This design was run with a modified .lib file in place of the original IHP SG13G2 PDK's. Gate delays, capacitances and power were changed (see the excerpt below), so these are not the results of the original IHP SG13G2. The PDK's .lef, .gds and wire RC files are unchanged.

[config.mk]
export PLATFORM = ihp-sg13g2
export DESIGN_NAME = heart_rate_sequencer_flat
export DESIGN_NICKNAME = d
export VERILOG_FILES = /design/src/rtl/heart_rate_sequencer_pkg.sv /design/src/rtl/heart_rate_sequencer_if.sv /design/src/rtl/heart_rate_sequencer_ms_tick_gen.sv /design/src/rtl/heart_rate_sequencer.sv /design/src/flat_wrapper.sv
export SDC_FILE = /design/constraint.sdc
export NUM_CORES = 1
export LEC_CHECK = 0
export ABC_AREA = 1
export ABC_CLOCK_PERIOD_IN_PS = 1700
export BUFFER_PORTS_ARGS = -buffer_cell sg13g2_buf_4
export CAP_MARGIN = 25
export CELL_PAD_IN_SITES_DETAIL_PLACEMENT = 0
export CELL_PAD_IN_SITES_GLOBAL_PLACEMENT = 1
export CORE_AREA = 22 22 133 136
export DETAILED_ROUTE_END_ITERATION = 16
export DIE_AREA = 0 0 155 158
export GPL_ROUTABILITY_DRIVEN = 1
export LIB_FILES = /design/modified/sg13g2_stdcell_typ_1p20V_25C.lib
export MAX_ROUTING_LAYER = Metal4
export PLACE_DENSITY_LB_ADDON = 0.1
export SLEW_MARGIN = 0
export SYNTH_ARGS = -nofsm -noshare
export SYNTH_HDL_FRONTEND = slang
export SYNTH_SLANG_ARGS = --single-unit
[constraint.sdc]
create_clock -name clk -period 1.7 [get_ports clk]
set_clock_uncertainty 0.15 [all_clocks]
set_input_delay 0.085 -clock clk [delete_from_list [all_inputs] [get_ports clk]]
set_output_delay 0.085 -clock clk [all_outputs]
set_load 0.03 [all_outputs]
[src/rtl/heart_rate_sequencer_pkg.sv]
// Shared types and constants for the heart-rate sequencer.
// Holds the FSM state encoding and the count-to-BPM scaling helpers.
// No logic; imported by the interface and the top block.
package heart_rate_sequencer_pkg;

  typedef enum logic [1:0] {
    IDLE,
    SETTLE,
    MEASURE,
    LATCH
  } state_t;

  localparam int BPM_W         = 8;
  localparam int BPM_SAT       = 255;
  localparam int DEF_WINDOW_MS = 15000;

  // Beats counted in one window times this factor gives beats per minute.
  function automatic int bpm_mul(input int window_ms);
    return 60000 / window_ms;
  endfunction

  localparam int BPM_MUL = bpm_mul(DEF_WINDOW_MS);

endpackage

[src/rtl/heart_rate_sequencer_if.sv]
// Control/result bundle between the sensor-side controller and the sequencer.
// master drives start/stop/continuous and the raw beat pin; slave is the sequencer.
// Pure wiring, no timing of its own.
interface heart_rate_sequencer_if;
  import heart_rate_sequencer_pkg::*;

  logic             start;
  logic             stop;
  logic             continuous;
  logic             beat_in;
  logic             beat_pulse;
  logic             busy;
  logic             window_done;
  logic [BPM_W-1:0] bpm_out;
  logic             bpm_valid;
  logic             alarm_low;
  logic             alarm_high;

  modport master (
    output start, stop, continuous, beat_in,
    input  beat_pulse, busy, window_done, bpm_out, bpm_valid, alarm_low, alarm_high
  );

  modport slave (
    input  start, stop, continuous, beat_in,
    output beat_pulse, busy, window_done, bpm_out, bpm_valid, alarm_low, alarm_high
  );

endinterface

[src/rtl/heart_rate_sequencer_ms_tick_gen.sv]
// Millisecond tick divider: one-cycle tick every TICK_DIV clk cycles.
// First tick TICK_DIV cycles after clear is released.
// clear restarts the divider phase so windows start on a fresh millisecond.
module ms_tick_gen #(
  parameter int TICK_DIV = 50000
) (
  input  logic clk,
  input  logic reset,
  input  logic clear,
  output logic tick
);

  localparam int            CW   = (TICK_DIV > 1) ? $clog2(TICK_DIV) : 1;
  localparam logic [CW-1:0] LAST = CW'(TICK_DIV - 1);

  logic [CW-1:0] cnt;

  // Free-running divider, restarted by clear and on wrap.
  always_ff @(posedge clk or posedge reset) begin
    if (reset) begin
      cnt <= '0;
    end else if (clear || cnt == LAST) begin
      cnt <= '0;
    end else begin
      cnt <= cnt + 1'b1;
    end
  end

  assign tick = (cnt == LAST);

endmodule

[src/rtl/heart_rate_sequencer.sv]
// Heart-beat counting sequencer: debounced beat capture, settle/measure windows, BPM and alarms.
// beat_in rise to beat_pulse is 3 cycles; result latched one cycle after the last window tick.
// No backpressure: start is ignored while busy, stop aborts to IDLE keeping the last result.
module heart_rate_sequencer
  import heart_rate_sequencer_pkg::*;
#(
  parameter int TICK_DIV   = 50000,
  parameter int WINDOW_MS  = DEF_WINDOW_MS,
  parameter int SETTLE_MS  = 500,
  parameter int REFRACT_MS = 250,
  parameter int BPM_LOW    = 60,
  parameter int BPM_HIGH   = 180,
  parameter int COUNT_W    = 8
) (
  input  logic                  clk,
  input  logic                  reset,
  heart_rate_sequencer_if.slave bus
);

  localparam int MUL    = bpm_mul(WINDOW_MS);
  localparam int MS_MAX = (WINDOW_MS > SETTLE_MS) ? WINDOW_MS : SETTLE_MS;
  localparam int MW     = $clog2(MS_MAX + 1);
  localparam int RW     = (REFRACT_MS > 0) ? $clog2(REFRACT_MS + 1) : 1;
  localparam int PW     = COUNT_W + 16;

  localparam logic [MW-1:0]      SETTLE_LAST = MW'(SETTLE_MS - 1);
  localparam logic [MW-1:0]      WINDOW_LAST = MW'(WINDOW_MS - 1);
  localparam logic [RW-1:0]      REFR_LOAD   = RW'(REFRACT_MS);
  localparam logic [COUNT_W-1:0] CNT_MAX     = {COUNT_W{1'b1}};

  state_t             state;
  state_t             state_nxt;
  logic               tick;
  logic               tick_clear;
  logic [MW-1:0]      ms_cnt;
  logic               sync1;
  logic               sync2;
  logic               sync2_d;
  logic               rise;
  logic               accept;
  logic [RW-1:0]      refr;
  logic               pulse;
  logic [COUNT_W-1:0] count;
  logic [PW-1:0]      prod;
  logic [BPM_W-1:0]   bpm_calc;
  logic               latch_en;
  logic [BPM_W-1:0]   bpm;
  logic               valid;
  logic               done;
  logic               low;
  logic               high;

  ms_tick_gen #(
    .TICK_DIV(TICK_DIV)
  ) u_tick (
    .clk  (clk),
    .reset(reset),
    .clear(tick_clear),
    .tick (tick)
  );

  assign rise   = sync2 & ~sync2_d;
  assign accept = rise && (refr == '0);

  // Synchroniser, edge detect and refractory window; held cleared while idle.
  always_ff @(posedge clk or posedge reset) begin
    if (reset) begin
      sync1   <= 1'b0;
      sync2   <= 1'b0;
      sync2_d <= 1'b0;
      refr    <= '0;
      pulse   <= 1'b0;
    end else if (state == IDLE) begin
      sync1   <= 1'b0;
      sync2   <= 1'b0;
      sync2_d <= 1'b0;
      refr    <= '0;
      pulse   <= 1'b0;
    end else begin
      sync1   <= bus.beat_in;
      sync2   <= sync1;
      sync2_d <= sync2;
      pulse   <= accept;
      if (accept) begin
        refr <= REFR_LOAD;
      end else if (tick && refr != '0) begin
        refr <= refr - 1'b1;
      end
    end
  end

  // State register.
  always_ff @(posedge clk or posedge reset) begin
    if (reset) begin
      state <= IDLE;
    end else begin
      state <= state_nxt;
    end
  end

  // Next-state logic; stop dominates and the divider restarts on each window start.
  always_comb begin
    state_nxt  = state;
    tick_clear = 1'b0;
    case (state)
      IDLE: begin
        tick_clear = 1'b1;
        if (bus.start && !bus.stop) begin
          state_nxt = SETTLE;
        end
      end
      SETTLE: begin
        if (bus.stop) begin
          state_nxt = IDLE;
        end else if (tick && ms_cnt == SETTLE_LAST) begin
          state_nxt  = MEASURE;
          tick_clear = 1'b1;
        end
      end
      MEASURE: begin
        if (bus.stop) begin
          state_nxt = IDLE;
        end else if (tick && ms_cnt == WINDOW_LAST) begin
          state_nxt = LATCH;
        end
      end
      LATCH: begin
        if (bus.stop) begin
          state_nxt = IDLE;
        end else if (bus.continuous) begin
          state_nxt  = MEASURE;
          tick_clear = 1'b1;
        end else begin
          state_nxt = IDLE;
        end
      end
      default: state_nxt = IDLE;
    endcase
  end

  // Millisecond counter for the current phase; restarts on every state change.
  always_ff @(posedge clk or posedge reset) begin
    if (reset) begin
      ms_cnt <= '0;
    end else if (state == IDLE || state_nxt != state) begin
      ms_cnt <= '0;
    end else if (tick) begin
      ms_cnt <= ms_cnt + 1'b1;
    end
  end

  // Beat counter: saturating; a beat landing in LATCH carries into the next window.
  always_ff @(posedge clk or posedge reset) begin
    if (reset) begin
      count <= '0;
    end else if (state == SETTLE && state_nxt == MEASURE) begin
      count <= '0;
    end else if (state == LATCH) begin
      count <= (state_nxt == MEASURE && accept) ? COUNT_W'(1) : '0;
    end else if (state == MEASURE && accept && count != CNT_MAX) begin
      count <= count + 1'b1;
    end
  end

  // Full-width product so large counts saturate instead of wrapping.
  assign prod     = PW'(count) * PW'(MUL);
  assign bpm_calc = (prod > PW'(BPM_SAT)) ? BPM_W'(BPM_SAT) : prod[BPM_W-1:0];
  assign latch_en = (state == LATCH) && !bus.stop;

  // Result registers; untouched by stop so the last reading stays on display.
  always_ff @(posedge clk or posedge reset) begin
    if (reset) begin
      bpm   <= '0;
      valid <= 1'b0;
      done  <= 1'b0;
      low   <= 1'b0;
      high  <= 1'b0;
    end else begin
      done <= latch_en;
      if (latch_en) begin
        bpm   <= bpm_calc;
        valid <= 1'b1;
        low   <= (int'(bpm_calc) < BPM_LOW);
        high  <= (int'(bpm_calc) > BPM_HIGH);
      end
    end
  end

  assign bus.beat_pulse  = pulse;
  assign bus.busy        = (state != IDLE);
  assign bus.window_done = done;
  assign bus.bpm_out     = bpm;
  assign bus.bpm_valid   = valid;
  assign bus.alarm_low   = low;
  assign bus.alarm_high  = high;

endmodule

[src/flat_wrapper.sv]
// flat-port wrapper written by rule: the top's interface ports become plain ports
module heart_rate_sequencer_flat import heart_rate_sequencer_pkg::*;
#(
  parameter int TICK_DIV   = 50000,
  parameter int WINDOW_MS  = DEF_WINDOW_MS,
  parameter int SETTLE_MS  = 500,
  parameter int REFRACT_MS = 250,
  parameter int BPM_LOW    = 60,
  parameter int BPM_HIGH   = 180,
  parameter int COUNT_W    = 8
)
  (clk, reset, bus_start, bus_stop, bus_continuous, bus_beat_in, bus_beat_pulse, bus_busy, bus_window_done, bus_bpm_out, bus_bpm_valid, bus_alarm_low, bus_alarm_high);
  heart_rate_sequencer_if bus_i ();
  input  logic clk;
  input  logic reset;
  input wire logic [$bits(bus_i.start)-1:0] bus_start;
  input wire logic [$bits(bus_i.stop)-1:0] bus_stop;
  input wire logic [$bits(bus_i.continuous)-1:0] bus_continuous;
  input wire logic [$bits(bus_i.beat_in)-1:0] bus_beat_in;
  output wire logic [$bits(bus_i.beat_pulse)-1:0] bus_beat_pulse;
  output wire logic [$bits(bus_i.busy)-1:0] bus_busy;
  output wire logic [$bits(bus_i.window_done)-1:0] bus_window_done;
  output wire logic [$bits(bus_i.bpm_out)-1:0] bus_bpm_out;
  output wire logic [$bits(bus_i.bpm_valid)-1:0] bus_bpm_valid;
  output wire logic [$bits(bus_i.alarm_low)-1:0] bus_alarm_low;
  output wire logic [$bits(bus_i.alarm_high)-1:0] bus_alarm_high;
  assign bus_i.start = bus_start;
  assign bus_i.stop = bus_stop;
  assign bus_i.continuous = bus_continuous;
  assign bus_i.beat_in = bus_beat_in;
  assign bus_beat_pulse = bus_i.beat_pulse;
  assign bus_busy = bus_i.busy;
  assign bus_window_done = bus_i.window_done;
  assign bus_bpm_out = bus_i.bpm_out;
  assign bus_bpm_valid = bus_i.bpm_valid;
  assign bus_alarm_low = bus_i.alarm_low;
  assign bus_alarm_high = bus_i.alarm_high;
  heart_rate_sequencer #(.TICK_DIV(TICK_DIV), .WINDOW_MS(WINDOW_MS), .SETTLE_MS(SETTLE_MS), .REFRACT_MS(REFRACT_MS), .BPM_LOW(BPM_LOW), .BPM_HIGH(BPM_HIGH), .COUNT_W(COUNT_W)) u_core (.clk(clk), .reset(reset), .bus(bus_i));
endmodule
[ihp-sg13g2_excerpts/config.mk]
# From ihp-sg13g2/config.mk (excerpt)
# A value set with ?= is a default, which the design's own settings replace.
export DONT_USE_CELLS += \
sg13g2_lgcp_1 \
sg13g2_sighold \
sg13g2_slgcp_1 \
sg13g2_dfrbp_2
export CORE_MARGIN ?= 17.5
export PLACE_DENSITY ?= 0.65
export MIN_ROUTING_LAYER    ?= Metal2
export MAX_ROUTING_LAYER    ?= Metal5
[ihp-sg13g2_excerpts/tech.lef]
# From ihp-sg13g2/lef/sg13g2_tech.lef (excerpt)
LAYER Metal2
  TYPE ROUTING ;
  DIRECTION VERTICAL ;
  PITCH 0.48 ;
  WIDTH 0.20 ;
END Metal2
LAYER Metal3
  TYPE ROUTING ;
  DIRECTION HORIZONTAL ;
  PITCH 0.42 ;
  WIDTH 0.20 ;
END Metal3
LAYER Metal4
  TYPE ROUTING ;
  DIRECTION VERTICAL ;
  PITCH 0.48 ;
  WIDTH 0.20 ;
END Metal4
LAYER Metal5
  TYPE ROUTING ;
  DIRECTION HORIZONTAL ;
  PITCH 0.42 ;
  WIDTH 0.20 ;
END Metal5
# From ihp-sg13g2/lef/sg13g2_stdcell.lef (excerpt)
SITE CoreSite
  CLASS CORE ;
  SIZE 0.48 BY 3.78 ;
END CoreSite
[ihp-sg13g2_excerpts/setRC.tcl]
# From ihp-sg13g2/setRC.tcl (excerpt)
# kohm/um and pF/um, for estimates until the routed wires are extracted.
set_layer_rc -layer Metal2 -resistance 2.53519E-03 -capacitance 1.69121E-04
set_layer_rc -layer Metal3 -resistance 1.54329E-03 -capacitance 1.82832E-04
set_layer_rc -layer Metal4 -resistance 6.31424E-04 -capacitance 1.66454E-04
set_layer_rc -layer Metal5 -resistance 6.84051E-04 -capacitance 8.57431E-05
set_wire_rc -signal -resistance 2.07259E-03 -capacitance 1.73072E-04
set_wire_rc -clock -resistance 2.48603E-03 -capacitance 1.44812E-04
[ihp-sg13g2_excerpts/modified/cells.lib]
/* Modified .lib (not the original IHP SG13G2 values) */
/* An excerpt, not the whole library; the values are the modified ones that the flow read. It holds,
   for a selection of cell families, the type with the most instances after synthesis (run 1). It
   also covers part of the worst setup path after synthesis (run 1). Delay tables are given for some
   arcs of that path, cut to the rows and columns near its slews and loads. Further tables are
   examples, with their first few index points only. Other cells, attributes and tables are omitted.
   */
/* /design/modified/sg13g2_stdcell_typ_1p20V_25C.lib (modified) */
library (sg13g2_stdcell_typ_1p20V_25C) {
  delay_model : table_lookup;
  capacitive_load_unit (1,pf);
  leakage_power_unit : "1pW";
  time_unit : "1ns";
  voltage_unit : "1V";
  nom_voltage : 1.2;
  power_lut_template (POWER_7x7ds1) {
    variable_1 : input_transition_time;
    variable_2 : total_output_net_capacitance;
  }
  lu_table_template (TIMING_DELAY_7x7ds1) {
    variable_1 : input_net_transition;
    variable_2 : total_output_net_capacitance;
  }
  power_lut_template (passive_POWER_7x1ds1) {
    variable_1 : input_transition_time;
  }
  cell (sg13g2_a21oi_1) {
    area : 9.072;
    cell_leakage_power : 92.7264;
    pin (Y) {
      direction : "output";
      function : "!((A1*A2)+B1)";
      max_capacitance : 0.3;
      timing () {
        related_pin : "A1";
        timing_sense : negative_unate;
        timing_type : combinational;
        cell_rise (TIMING_DELAY_7x7ds1) {
          index_1 ("0.0186, 0.0966, 0.174");
          index_2 ("0.001, 0.0234, 0.039");
          values ( \
            "0.0309607, 0.117944, 0.177366", \
            "0.0479475, 0.139367, 0.199069", \
            "0.0572462, 0.157378, 0.21784" \
          );
        }
      }
    }
    pin (A1) {
      direction : "input";
      capacitance : 0.00310434;
    }
    pin (A2) {
      direction : "input";
      capacitance : 0.00314097;
    }
    pin (B1) {
      direction : "input";
      capacitance : 0.00296464;
    }
  }
  cell (sg13g2_and2_1) {
    area : 9.072;
    cell_leakage_power : 85.3182;
    pin (X) {
      direction : "output";
      function : "(A*B)";
      max_capacitance : 0.3;
      timing () {
        related_pin : "A";
        timing_sense : positive_unate;
        timing_type : combinational;
        cell_rise (TIMING_DELAY_7x7ds1) {
          index_1 ("0.0186, 0.0966");
          index_2 ("0.001, 0.0234");
          values ( \
            "0.0563529, 0.11482", \
            "0.0837141, 0.143008" \
          );
        }
      }
    }
    pin (A) {
      direction : "input";
      capacitance : 0.00371214;
    }
    pin (B) {
      direction : "input";
      capacitance : 0.00370274;
    }
  }
  cell (sg13g2_buf_1) {
    area : 7.2576;
    cell_leakage_power : 58.468;
    pin (X) {
      direction : "output";
      function : "A";
      max_capacitance : 0.3;
      timing () {
        related_pin : "A";
        timing_sense : positive_unate;
        timing_type : combinational;
        cell_rise (TIMING_DELAY_7x7ds1) {
          index_1 ("0.0186, 0.0966, 0.174");
          index_2 ("0.001, 0.0234");
          values ( \
            "0.0347906, 0.0807205", \
            "0.058082, 0.10446", \
            "0.0726516, 0.119545" \
          );
        }
      }
    }
    pin (A) {
      direction : "input";
      capacitance : 0.00264817;
    }
  }
  cell (sg13g2_dfrbpq_1) {
    area : 48.9888;
    cell_leakage_power : 423.728;
    pin (Q) {
      direction : "output";
      function : "IQ";
      max_capacitance : 0.3;
      timing () {
        related_pin : "CLK";
        timing_sense : non_unate;
        timing_type : rising_edge;
        cell_rise (TIMING_DELAY_7x7ds1) {
          index_1 ("0.0186, 0.0966, 0.174");
          index_2 ("0.001, 0.0234");
          values ( \
            "0.117234, 0.166167", \
            "0.145412, 0.194776", \
            "0.164664, 0.213938" \
          );
        }
      }
    }
    pin (CLK) {
      direction : "input";
      capacitance : 0.0034898;
      internal_power () {
        rise_power (passive_POWER_7x1ds1) {
          index_1 ("0.0186, 0.0966, 0.174");
          values ( \
            "0.0111573, 0.0107671, 0.0107938" \
          );
        }
      }
    }
    pin (D) {
      direction : "input";
      capacitance : 0.00178872;
    }
    pin (RESET_B) {
      direction : "input";
      capacitance : 0.00640919;
    }
    ff (IQ,IQN) {
      clear : "RESET_B'";
      clocked_on : "CLK";
      next_state : "D";
    }
  }
  cell (sg13g2_inv_1) {
    area : 5.4432;
    cell_leakage_power : 34.0217;
    pin (Y) {
      direction : "output";
      function : "!(A)";
      max_capacitance : 0.3;
      timing () {
        related_pin : "A";
        timing_sense : negative_unate;
        timing_type : combinational;
        cell_fall (TIMING_DELAY_7x7ds1) {
          index_1 ("0.0186, 0.0966, 0.174");
          index_2 ("0.001, 0.0234, 0.039");
          values ( \
            "0.0165036, 0.059883, 0.0884846", \
            "0.0329379, 0.0978155, 0.12905", \
            "0.0418376, 0.126073, 0.162823" \
          );
        }
      }
      internal_power () {
        related_pin : "A";
        rise_power (POWER_7x7ds1) {
          index_1 ("0.0186, 0.0966");
          index_2 ("0.001, 0.0234, 0.039");
          values ( \
            "0.00100212, 0.00128867, 0.00128473", \
            "0.00100183, 0.00112916, 0.00117976" \
          );
        }
      }
    }
    pin (A) {
      direction : "input";
      capacitance : 0.00367034;
    }
  }
  cell (sg13g2_nand2_1) {
    area : 7.2576;
    cell_leakage_power : 58.4968;
    pin (Y) {
      direction : "output";
      function : "!(A*B)";
      max_capacitance : 0.3;
    }
    pin (A) {
      direction : "input";
      capacitance : 0.00369399;
    }
    pin (B) {
      direction : "input";
      capacitance : 0.00381199;
    }
  }
  cell (sg13g2_nand2_2) {
    area : 10.8864;
    pin (Y) {
      direction : "output";
      function : "!(A*B)";
      max_capacitance : 0.6;
      timing () {
        related_pin : "B";
        timing_sense : negative_unate;
        timing_type : combinational;
        cell_fall (TIMING_DELAY_7x7ds1) {
          index_1 ("0.0186, 0.0966");
          index_2 ("0.001, 0.0468, 0.078");
          values ( \
            "0.0288442, 0.114539, 0.171722", \
            "0.0493257, 0.146332, 0.20413" \
          );
        }
      }
    }
    pin (A) {
      direction : "input";
      capacitance : 0.00715727;
    }
    pin (B) {
      direction : "input";
      capacitance : 0.00731281;
    }
  }
  cell (sg13g2_nand2b_1) {
    area : 9.072;
    pin (Y) {
      direction : "output";
      function : "!(!A_N*B)";
      max_capacitance : 0.3;
      timing () {
        related_pin : "A_N";
        timing_sense : positive_unate;
        timing_type : combinational;
        cell_rise (TIMING_DELAY_7x7ds1) {
          index_1 ("0.0186, 0.0966");
          index_2 ("0.001, 0.0234");
          values ( \
            "0.0447973, 0.101104", \
            "0.0734793, 0.130277" \
          );
        }
      }
    }
    pin (A_N) {
      direction : "input";
      capacitance : 0.00286999;
    }
    pin (B) {
      direction : "input";
      capacitance : 0.00387247;
    }
  }
  cell (sg13g2_nor2_1) {
    area : 7.2576;
    cell_leakage_power : 41.4618;
    pin (Y) {
      direction : "output";
      function : "!(A+B)";
      max_capacitance : 0.3;
      internal_power () {
        related_pin : "B";
        rise_power (POWER_7x7ds1) {
          index_1 ("0.0186, 0.0966, 0.174");
          index_2 ("0.001, 0.0234");
          values ( \
            "0.00229732, 0.00272701", \
            "0.00221153, 0.00246651", \
            "0.00237001, 0.00244376" \
          );
        }
      }
    }
    pin (A) {
      direction : "input";
      capacitance : 0.00380085;
    }
    pin (B) {
      direction : "input";
      capacitance : 0.00364882;
    }
  }
  cell (sg13g2_nor2_2) {
    area : 10.8864;
    pin (Y) {
      direction : "output";
      function : "!(A+B)";
      max_capacitance : 0.3;
      timing () {
        related_pin : "A";
        timing_sense : negative_unate;
        timing_type : combinational;
        cell_fall (TIMING_DELAY_7x7ds1) {
          index_1 ("0.0186, 0.0966, 0.174");
          index_2 ("0.0234, 0.039, 0.0648");
          values ( \
            "0.0315065, 0.0424023, 0.0602535", \
            "0.0570189, 0.0704878, 0.0902887", \
            "0.0742686, 0.0911915, 0.114681" \
          );
        }
      }
    }
    pin (A) {
      direction : "input";
      capacitance : 0.00725415;
    }
    pin (B) {
      direction : "input";
      capacitance : 0.0070054;
    }
  }
  cell (sg13g2_o21ai_1) {
    area : 9.072;
    cell_leakage_power : 58.2544;
    pin (Y) {
      direction : "output";
      function : "!((A1+A2)*B1)";
      max_capacitance : 0.3;
      timing () {
        related_pin : "A1";
        timing_sense : negative_unate;
        timing_type : combinational;
        cell_rise (TIMING_DELAY_7x7ds1) {
          index_1 ("0.0186, 0.0966");
          index_2 ("0.001, 0.0234");
          values ( \
            "0.0561469, 0.187847", \
            "0.0800926, 0.215067" \
          );
        }
      }
    }
    pin (A1) {
      direction : "input";
      capacitance : 0.00428187;
    }
    pin (A2) {
      direction : "input";
      capacitance : 0.00424256;
    }
    pin (B1) {
      direction : "input";
      capacitance : 0.00407623;
    }
  }
  cell (sg13g2_xnor2_1) {
    area : 14.5152;
    cell_leakage_power : 159.709;
    pin (Y) {
      direction : "output";
      function : "!(A^B)";
      max_capacitance : 0.3;
      timing () {
        related_pin : "A";
        timing_sense : non_unate;
        timing_type : combinational;
        cell_rise (TIMING_DELAY_7x7ds1) {
          index_1 ("0.0186, 0.0966, 0.174");
          index_2 ("0.001, 0.0234, 0.039");
          values ( \
            "0.0364454, 0.124898, 0.185152", \
            "0.0548983, 0.146451, 0.206949", \
            "0.0663616, 0.165066, 0.226087" \
          );
        }
      }
    }
    pin (A) {
      direction : "input";
      capacitance : 0.00562179;
    }
    pin (B) {
      direction : "input";
      capacitance : 0.00508831;
    }
  }
}
(results with the modified .lib)
Use of the excerpt's cells after synthesis (run 1)
{"lib_cell": "nor2_1", "count": 72, "area_um2": 522.5}
{"lib_cell": "inv_1", "count": 64, "area_um2": 348.4}
{"lib_cell": "dfrbpq_1", "count": 63, "area_um2": 3086.3}
{"lib_cell": "a21oi_1", "count": 26, "area_um2": 235.9}
{"lib_cell": "nand2_1", "count": 22, "area_um2": 159.7}
{"lib_cell": "xnor2_1", "count": 8, "area_um2": 116.1}
{"lib_cell": "nand2_2", "count": 6, "area_um2": 65.3}
{"lib_cell": "nor2_2", "count": 5, "area_um2": 54.4}
{"lib_cell": "o21ai_1", "count": 4, "area_um2": 36.3}
{"lib_cell": "buf_1", "count": 4, "area_um2": 29.0}
{"lib_cell": "nand2b_1", "count": 3, "area_um2": 27.2}
{"lib_cell": "and2_1", "count": 2, "area_um2": 18.1}
{"lib_cell": "types not in the excerpt (17)", "count": 103, "area_um2": 1101.3}
{"lib_cell": "total", "count": 382, "area_um2": 5800.6}

Cell delays on the worst setup path before layout (run 1)
No wires, ideal clock.
{"block": "synth_path_start", "kind": "register -> register", "launch_clk_at_ns": 0.0000}
{"lib_cell": "dfrbpq_1", "arc": "CLK to Q", "edge_in_out": "rise to rise", "input_slew_ns": 0.0000, "load_cap_pF": 0.0152, "cell_delay_ns": 0.1414}
{"lib_cell": "nand2_2", "arc": "B to Y", "edge_in_out": "rise to fall", "input_slew_ns": 0.0536, "load_cap_pF": 0.0175, "cell_delay_ns": 0.0708}
{"lib_cell": "nor3_2", "arc": "C to Y", "edge_in_out": "fall to rise", "input_slew_ns": 0.0572, "load_cap_pF": 0.0116, "cell_delay_ns": 0.0660}
{"lib_cell": "nand2_2", "arc": "B to Y", "edge_in_out": "rise to fall", "input_slew_ns": 0.0700, "load_cap_pF": 0.0068, "cell_delay_ns": 0.0540}
{"lib_cell": "nor3_2", "arc": "C to Y", "edge_in_out": "fall to rise", "input_slew_ns": 0.0356, "load_cap_pF": 0.0321, "cell_delay_ns": 0.1195}
{"lib_cell": "nand3b_1", "arc": "B to Y", "edge_in_out": "rise to fall", "input_slew_ns": 0.1456, "load_cap_pF": 0.0106, "cell_delay_ns": 0.1355}
{"lib_cell": "nor2b_2", "arc": "B_N to Y", "edge_in_out": "fall to fall", "input_slew_ns": 0.1067, "load_cap_pF": 0.0386, "cell_delay_ns": 0.0993}
{"lib_cell": "inv_8", "arc": "A to Y", "edge_in_out": "fall to rise", "input_slew_ns": 0.0480, "load_cap_pF": 0.0260, "cell_delay_ns": 0.0267}
{"lib_cell": "nor2_2", "arc": "A to Y", "edge_in_out": "rise to fall", "input_slew_ns": 0.0216, "load_cap_pF": 0.0317, "cell_delay_ns": 0.0383}
{"lib_cell": "nor2_2", "arc": "B to Y", "edge_in_out": "fall to rise", "input_slew_ns": 0.0364, "load_cap_pF": 0.0029, "cell_delay_ns": 0.0259}
{"lib_cell": "nand2b_1", "arc": "A_N to Y", "edge_in_out": "rise to rise", "input_slew_ns": 0.0265, "load_cap_pF": 0.0037, "cell_delay_ns": 0.0546}
{"lib_cell": "inv_1", "arc": "A to Y", "edge_in_out": "rise to fall", "input_slew_ns": 0.0246, "load_cap_pF": 0.0018, "cell_delay_ns": 0.0194}
{"block": "synth_path_end", "arrival_ns": 0.8514, "t_required_ns": 1.4640, "slack_ns": 0.6126}

(results with the modified .lib)
==> metrics, run 1 <==
CTS tree done; PD cells 575 nW/um^2; Leak 0.214 uW; power share of the sequential group 0.572; # fillers 692; Inserted Clock Buffers 17; DR iter-0 viols 122; max-fanout violation count 1; minimum clock period 1.36 ns; largest net degree at the start of global routing 17; Hold WC Path Type reg2reg; vias per cell 5.79; Syn Inst Count 382; chip width 155 um; Clock Power Share 0.345; tap cells 0; # IOs 20; crit path DAT 1.36 ns; Starting Density 0.477; Max Clock Freq 0.738 GHz; Synth Register Bits 63; die height 158 um; Antenna Violating Nets Remaining 0; MaxCap Viol Count 0; Worst EP required 1.70 ns; first-pass GRT wire length 15100 um; clock buffer depth 2; WS Path Type reg2reg; Period Utilization, post-route 0.797; Clock Latency Late Sink 0.24 ns; Net Sw Frac 0.189; I/O Buffers 19; # setup viols final 0; std cell rows 29; Placeable Area 12200 sq um; CTS root buf buf_4; critical path endpoint category flip-flop; outcome finished, violations left; sequential share of the synthesized area 0.532; P_int 3090 uW; max-slew violation count 0; Final nets 442; Slew @ Worst Pin 0.286 ns; post-route cell area 6620 sq um; final core utilization 0.545; reg-to-reg slack, setup 0.34 ns; routed len/inst 20.2 um; final hold violations 0; WHS Path Cells 1; Critical Path Fanout Max 8; post-cts resize count 0; GRT overflow 0; crit path from u_core.state[1]; Antenna Cells 0; Mapped Area 5800 sq um; Tot GR Track Use 0.0760; crit start category flip-flop; most frequent cells in the layout nor2_1, inv_1, dfrbpq_1; R2R Path End u_core.ms_cnt[4]; Setup TNS Final 0 ns; unique cell type count in the Yosys netlist 29; First-pass DRT Iterations 4; Syn Nets 388; initial antenna violation count 0; die area 24500 sq um; CTS clock-pin slew for the worst setup and hold paths 0.02 ns; most common cell after layout, fill and taps aside nor2_1; worst hold endpoint u_core.sync2; DRT Wirelength 8800 um; Routability Congestion 0.615; vias in the first global route 2693; DRC 0; H-tree depth 4; Post-Syn Area per Cell 15.2 sq um; RSZ-0062 raised after global routing false; Design Power 3800 uW; Comb pwr share 0.084; Clock Sinks 63; critical hold path startpoint u_core.sync1; worst vdd ir 0.00671 V; Area Overhead vs Synth 14.1%; failing checks fanout limit; reg2reg path depth 10; share of cells above drive strength 1 0.149; DP Area 6140 sq um; headroom to the max-slew limit 0.886; yosys warns 1; worst r2r src u_core.state[1]; top_reg_cell synth dfrbpq_1; Final HPWL DP 6670 um; sw power 719 uW; DR vias 2519
## final cells by class
cell class / count / area (sq um) / area share
Inverter: 69 / 396 / 0.0597
Timing Repair Buffer: 41 / 481 / 0.0726
Multi-Input combinational cell: 244 / 2260 / 0.341
Sequential cell: 63 / 3090 / 0.466
Clock inverter: 1 / 5.44 / 0.000822
Clock buffer: 17 / 392 / 0.0592
## cell families (layout without fill, tap and decap cells)
kind of cell,count (synthesis),in the layout,synth area share
and+or+nand+nor,199,199,0.307
DFF,63,63,0.532
buffers and inverters,75,128,0.0782
AOI/OAI and AO/OA,34,34,0.0554
xor gates and xnor gates,11,11,0.0275
## worst max-delay path, cell delays in order (launching register included)
cell and delay [ns]:
dfrbpq_1 0.16, nor2_1 0.15, inv_1 0.11, nor3_1 0.06, dlygate4sd3_1 0.26, a21oi_1 0.03, a21oi_1 0.07, nor2_1 0.04
inv_2 0.07, buf_1 0.13, nor3_1 0.04
## what timing repair did
action                    4_1_cts  5_1_grt
hold endpoints to repair       10        0
setup buffers                   0        0
hold buffers                    5        0
## worst max-delay path by stage
stage,to,slack (ns),depth (start not counted)
after detailed placement,u_core.ms_cnt[4],0.40,11
after global routing,u_core.ms_cnt[4],0.23,10
after floorplan,u_core.bus.alarm_high,0.21,1
after CTS,u_core.ms_cnt[4],0.33,10
final,u_core.ms_cnt[4],0.34,10
after global placement,u_core.refr[2],0.43,9
## layer usage
metal	GRT usage	wire (um)	vias to the layer above
Metal1	-	-	1378
Metal2	0.134	4480	1118
Metal3	0.0895	4220	23
Metal5	-	0	-
Metal4	0	98	0
## state kept, by name (all words and copies together), names as in the netlist
name and count:
u_core.bus.alarm_high 1, u_core.bus.alarm_low 1, u_core.bus.beat_pulse 1, u_core.bus.bpm_out 7
u_core.bus.bpm_valid 1, u_core.bus.window_done 1, u_core.count 8, u_core.ms_cnt 14
u_core.refr 8, u_core.state 2, u_core.sync1 1, u_core.sync2 1
u_core.sync2_d 1, u_core.u_tick.cnt 16
## power by group through the flow
stage	Clock, uW	Sequential [uW]	Combinational, uW
2_1_floorplan	0	2190	226
5_1_grt	1400	2180	355
3_3_place_gp	0	2190	311
6_report	1310	2170	319
4_1_cts	1330	2170	322
3_5_place_dp	0	2190	310
## through the flow
step	hold WS, ns	instances	setup WS, ns
global placement	0.0308	412	0.428
global route	0.0435	435	0.229
floorplan	-0.00513	382	0.212
finish	0.0382	435	0.345
CTS	0.0396	435	0.330
detailed placement	0.0348	412	0.404
## synth_stat cells (6+ instances only)
cell | instances | area, sq um
xnor2_1 | 8 | 116
dfrbpq_1 | 63 | 3090
nor2b_1 | 10 | 90.7
nand3_1 | 9 | 81.6
nand2_1 | 22 | 160
nor3_2 | 7 | 114
nor2_1 | 72 | 523
nand2_2 | 6 | 65.3
inv_1 | 64 | 348
nor3_1 | 45 | 408
nor4_1 | 9 | 98.0
a21oi_1 | 26 | 236
(Power assumes the default switching activity.)
==> run 2, diff against run 1 <==
- ABC_CLOCK_PERIOD_IN_PS: 1700 -> 1400
- clock period: 1.7 -> 1.4 ns (I/O delays scaled with it)
(results with the modified .lib)
==> metrics, run 2 (synthesis gave the netlist of run 1 again) <==
crit path DAT 1.21 ns (-0.15 ns); most frequent cells in the layout nor2_1, inv_1, dfrbpq_1; Seq. cell area 3090 sq um (unchanged); CP max stage cell dlygate4sd3_1; Clock Latency Late Sink 0.23 ns (about the same); P_int 3750 uW (+22%); CTS tree done; reg2reg path depth 10 (unchanged); Hold WC Path Type reg2reg; Leak 0.210 uW (-2.0%); die area 24500 sq um (unchanged); footprint of the multi-input gates 2260 sq um (unchanged); minimum clock period 1.22 ns (-0.134 ns); Final HPWL DP 6700 um (+0.31%); vias in the first global route 2700 (+0.26%); Worst EP required 1.39 ns (-0.31 ns); Clock Sinks 63 (unchanged); Period Utilization, post-route 0.872 (+0.0752); first-pass GRT wire length 15200 um (+0.76%); crit path from u_core.state[1]; Antenna Cells 0 (unchanged); Slew @ Worst Pin 0.185 ns (-0.101 ns); Metal4 wire length 107 um (+9.2%); tap cells 0 (unchanged); DR vias 2557 (+1.5%); Clock Power Share 0.344 (about the same); post-cts resize count 0 (unchanged); Placeable Area 12200 sq um (unchanged); RSZ-0062 raised after global routing false; routed len/inst 20.0 um (-1.2%); DR iter-0 viols 155 (+27%); Area Overhead vs Synth 14.9%; most common cell after layout, fill and taps aside nor2_1; First-pass DRT Iterations 4 (unchanged); power share of the sequential group 0.571 (about the same); failing checks fanout limit; Top Registers u_core.u_tick.cnt: 16 flops, u_core.ms_cnt: 14 flops; post-CTS setup buffer count 0 (unchanged); WS Path Type reg2reg; critical path endpoint category flip-flop; WP depth 10 (unchanged); worst r2r src u_core.state[1]; final hold violations 0 (unchanged); max reg flops 16 (unchanged); chip width 155 um (unchanged); DRT Wirelength 8790 um (about the same); initial antenna violation count 0 (unchanged); Starting Density 0.477 (unchanged); Inserted Clock Buffers 17 (unchanged); # setup viols final 0 (unchanged); max-fanout violation count 1 (unchanged); Setup TNS Final 0 ns (unchanged); # IOs 20 (unchanged); # fillers 710 (+2.6%); largest net degree at the start of global routing 17 (unchanged); CTS clock-pin slew for the worst setup and hold paths 0.02 ns (about the same); die height 158 um (unchanged); headroom to the max-slew limit 0.926 (+0.0401); R2R Path End u_core.ms_cnt[11]; Final nets 447 (+1.1%); MaxCap Viol Count 0 (unchanged); PD cells 692 nW/um^2 (+20%); Tot GR Track Use 0.0762 (+0.000231); wl on Metal2 4560 um (+1.8%); Max Clock Freq 0.819 GHz (+11%); outcome finished, violations left; Max stage delay on crit path 0.27 ns (about the same); sw power 861 uW (+20%); Metal3 Routed Length 4120 um (-2.3%); CTS root buf buf_4; CP top delay family buffers and inverters; Critical Path Fanout Max 8 (unchanged); std cell rows 29 (unchanged); clock buffer depth 2 (unchanged); worst vdd ir 0.00568 V (-15%); share of cells above drive strength 1 0.157 (+0.00739); crit start category flip-flop; vias per cell 5.81 (+0.36%); Comb pwr share 0.084 (about the same); Antenna Violating Nets Remaining 0 (unchanged); reg-to-reg slack, setup 0.18 ns (-0.17 ns); Net Sw Frac 0.187 (-0.00218); Critical Path Sink u_core.ms_cnt[11]; WHS Path Cells 1 (unchanged); WP buf/inv 4 (unchanged); hold_ws 0.0321 ns (-0.00618 ns); max-slew violation count 0 (unchanged); I/O Buffers 19 (unchanged); cell chain of the critical path nor2_1 -> inv_1 -> nor3_1 -> dlygate4sd3_1 -> a21oi_1 -> a21oi_1 -> nor2_1 -> inv_2 -> buf_2 -> nor3_1; DRC 0 (unchanged); H-tree depth 4 (unchanged); Routability Congestion 0.588 (-4.3%); GRT overflow 0 (unchanged); Biggest register u_core.u_tick.cnt
## run 2: cell count changes in the layout (fill, tap and decap cells not counted), sizes merged
cell,previous run,this run
buf,53,58
## run 2: how the worst min path moves through the flow
stage	from	end	slack (ns)
2_1_floorplan	bus_beat_in	u_core.sync1	-0.02
4_1_cts	u_core.sync1	u_core.sync2	0.03
3_5_place_dp	bus_beat_in	u_core.sync1	0.03
6_report	u_core.sync1	u_core.sync2	0.03
3_3_place_gp	bus_beat_in	u_core.sync1	0.02
5_1_grt	u_core.sync1	u_core.sync2	0.04
## run 2: cell type report
type | instances | area share
flip-flops and latches | 63 | 0.463
multi-input cells | 244 | 0.339
repair buffers | 46 | 0.0784
inverters | 69 | 0.0596
clock buffers | 17 | 0.0588
clock inverters | 1 | 0.000817
## run 2: per-stage QoR
stage	instances	utilization	instance area [sq um]	total power (uW)	setup WS [ns]
6_report	440	0.548	6660	4610	0.179
5_1_grt	440	0.548	6660	4780	0.0547
4_1_cts	440	0.548	6660	4660	0.167
3_5_place_dp	417	0.509	6190	3040	0.163
3_3_place_gp	417	0.509	6190	3030	0.187
2_1_floorplan	382	-	5800	2930	0.313
## run 2: power groups by stage
stage               logic [uW]  registers [uW]  clock network, uW
floorplan                  274            2650                  0
global placement           380            2650                  0
detailed placement         384            2650                  0
CTS                        395            2640               1620
global route               436            2650               1690
finish                     389            2640               1590
## run 2: timing repair
action                                 in CTS  in global routing
endpoints found under the hold margin       9                  0
hold buffers                                5                  0
setup endpoints to repair                   0                  0
## run 2: metal layers
| metal | global-route usage | share of wire | vias up |
|---|---|---|---|
| Metal1 | - | - | 1394 |
| Metal2 | 0.136 | 0.52 | 1146 |
| Metal3 | 0.0882 | 0.47 | 17 |
| Metal4 | 0 | 0.012 | 0 |
| Metal5 | - | 0 | - |
==> run 3, diff against run 2 <==
- BUFFER_PORTS_ARGS: -buffer_cell sg13g2_buf_4 -> -buffer_cell sg13g2_buf_1
(results with the modified .lib)
==> metrics, run 3 (synthesis gave the netlist of run 1 again) <==
outcome finished, violations left; failing checks fanout limit; PD cells 696 nW/um^2 (+0.50%); placed cells 415 (-0.48%); max-slew violation count 0 (unchanged); Area Overhead vs Synth 14.0%; RSZ-0062 raised after global routing true; initial antenna violation count 0 (unchanged); post-route insts no fill 446 (+1.4%); die height 158 um (unchanged); # setup viols final 0 (unchanged); Place WS 0.150 ns (-0.0138 ns); critical hold path startpoint u_core.sync1; WS Path Type reg2reg; vias per cell 5.68 (-2.2%); Clock Sinks 63 (unchanged); clock buffer depth 2 (unchanged); max reg flops 16 (unchanged); Metal3 Routed Length 4200 um (+2.0%); # IOs 20 (unchanged); die area 24500 sq um (unchanged); Final HPWL DP 6690 um (about the same); worst r2r src u_core.state[0]; headroom to the max-slew limit 0.922 (-0.00423); DR iter-0 viols 133 (-14%); Top Registers u_core.u_tick.cnt: 16 flops, u_core.ms_cnt: 14 flops; Critical Path Fanout Max 4 (-4); minimum clock period 1.34 ns (+0.118 ns); share of cells above drive strength 1 0.112 (-0.0447); tap cells 0 (unchanged); CTS root buf buf_4; Placeable Area 12200 sq um (unchanged); first-pass GRT wire length 15000 um (-1.3%); Antenna Violating Nets Remaining 0 (unchanged); Net Sw Frac 0.188 (+0.000841); critical path endpoint category flip-flop; crit start category flip-flop; Comb pwr share 0.082 (-0.002); Hold WC Path Type reg2reg; std cell rows 29 (unchanged); Tot GR Track Use 0.0759 (-0.000346); DRT Wirelength 8980 um (+2.2%); post-layout worst setup margin 0.0602 ns (-0.118 ns); final hold violations 0 (unchanged); most common cell after layout, fill and taps aside nor2_1; First-pass DRT Iterations 4 (unchanged); Period Utilization, post-route 0.957 (+0.0845); largest net degree at the start of global routing 17 (unchanged); Inserted Clock Buffers 17 (unchanged); CTS tree done; most frequent cells in the layout nor2_1, inv_1, dfrbpq_1; Clock Latency Late Sink 0.23 ns (about the same); wl on Metal2 4620 um (+1.3%); CTS clock-pin slew for the worst setup and hold paths 0.02 ns (about the same); Antenna Cells 0 (unchanged); I/O Buffers 19 (unchanged); chip width 155 um (unchanged); Routability Congestion 0.580 (-1.3%); crit path DAT 1.34 ns (+0.13 ns); Metal4 wire length 160 um (+50%); Biggest register u_core.u_tick.cnt; vias in the first global route 2652 (-1.8%); DRC 0 (unchanged); routed len/inst 20.1 um (+0.83%); power share of the sequential group 0.573 (+0.002); max-fanout violation count 1 (unchanged); Starting Density 0.477 (unchanged); Max stage delay on crit path 0.27 ns (about the same); crit path from u_core.state[0]; worst vdd ir 0.00678 V (+19%); Slew @ Worst Pin 0.196 ns (+0.0106 ns); H-tree depth 4 (unchanged); # fillers 712 (+0.28%); DR vias 2535 (-0.86%); Max Used Layer Metal4; GRT overflow 0 (unchanged); Leak 0.211 uW (+0.54%); sw power 863 uW (+0.19%); Final nets 453 (+1.3%); CP max stage cell dlygate4sd3_1; cell chain of the critical path inv_1 -> nand2_1 -> nor2_1 -> nand2_1 -> nor3_1 -> a21oi_1 -> dlygate4sd3_1 -> nand2b_1 -> dlygate4sd3_1; MaxCap Viol Count 0 (unchanged); Clock Power Share 0.345 (about the same); Max Clock Freq 0.746 GHz (-8.8%); Worst EP required 1.40 ns (about the same); P_int 3740 uW (-0.37%)
==> run 3: critical path, delay by kind of cell, from the launching register on <==
family	cells	cell delay [ns]
buf+inv	3	0.58
simple gates	5	0.33
compound gates	1	0.05
flops	1	0.14
==> run 3: cell type report <==
type                            count  area, sq um  share of cell area
Sequential cell                    63         3090               0.467
Inverter                           69          397              0.0601
Clock buffer                       17          392              0.0593
Multi-Input combinational cell    244         2260               0.342
Timing Repair Buffer               52          468              0.0708
Clock inverter                      1         5.44            0.000823
==> run 3: final timing paths <==
kind	cells after the start	end	slack (ns)
worst min register to register	1	u_core.sync2	0.03
min in group asynchronous	3	u_core.bus.bpm_valid	0.16
worst max register to register	9	u_core.state[0]	0.06
max in group asynchronous	5	u_core.sync1	0.58
worst max-delay path	9	u_core.state[0]	0.06
worst min-delay path	1	u_core.sync2	0.03
==> run 3: metal layers <==
| layer | track usage | vias up |
|---|---|---|
| Metal2 | 0.131 | 1114 |
| Metal4 | 0.000578 | 0 |
| Metal1 | - | 1396 |
| Metal3 | 0.0907 | 25 |
| Metal5 | - | - |
==> run 3: timing repair <==
action	in CTS	in global routing
hold buffers	9	0
setup buffers	0	4
endpoints found under the hold margin	11	0
setup endpoints to repair	0	9
resized for setup	0	3
==> run 3: metrics by stage <==
stage	utilization	total power, uW	hold WS [ns]	area (sq um)	TNS, ns
6_report	0.544	4600	0.0321	6610	0
2_1_floorplan	-	2930	-0.0201	5800	0
5_1_grt	0.544	4770	0.0210	6610	-0.0127
4_1_cts	0.541	4640	0.0253	6570	0
3_3_place_gp	0.496	3010	0.0196	6030	0
3_5_place_dp	0.496	3010	0.0199	6030	0
==> run 3: power by group through the flow <==
stage | Combinational (uW) | Clock [uW] | Sequential [uW]
2_1_floorplan | 274 | 0 | 2650
3_3_place_gp | 357 | 0 | 2650
3_5_place_dp | 360 | 0 | 2650
4_1_cts | 377 | 1620 | 2640
5_1_grt | 418 | 1710 | 2650
6_report | 376 | 1590 | 2640
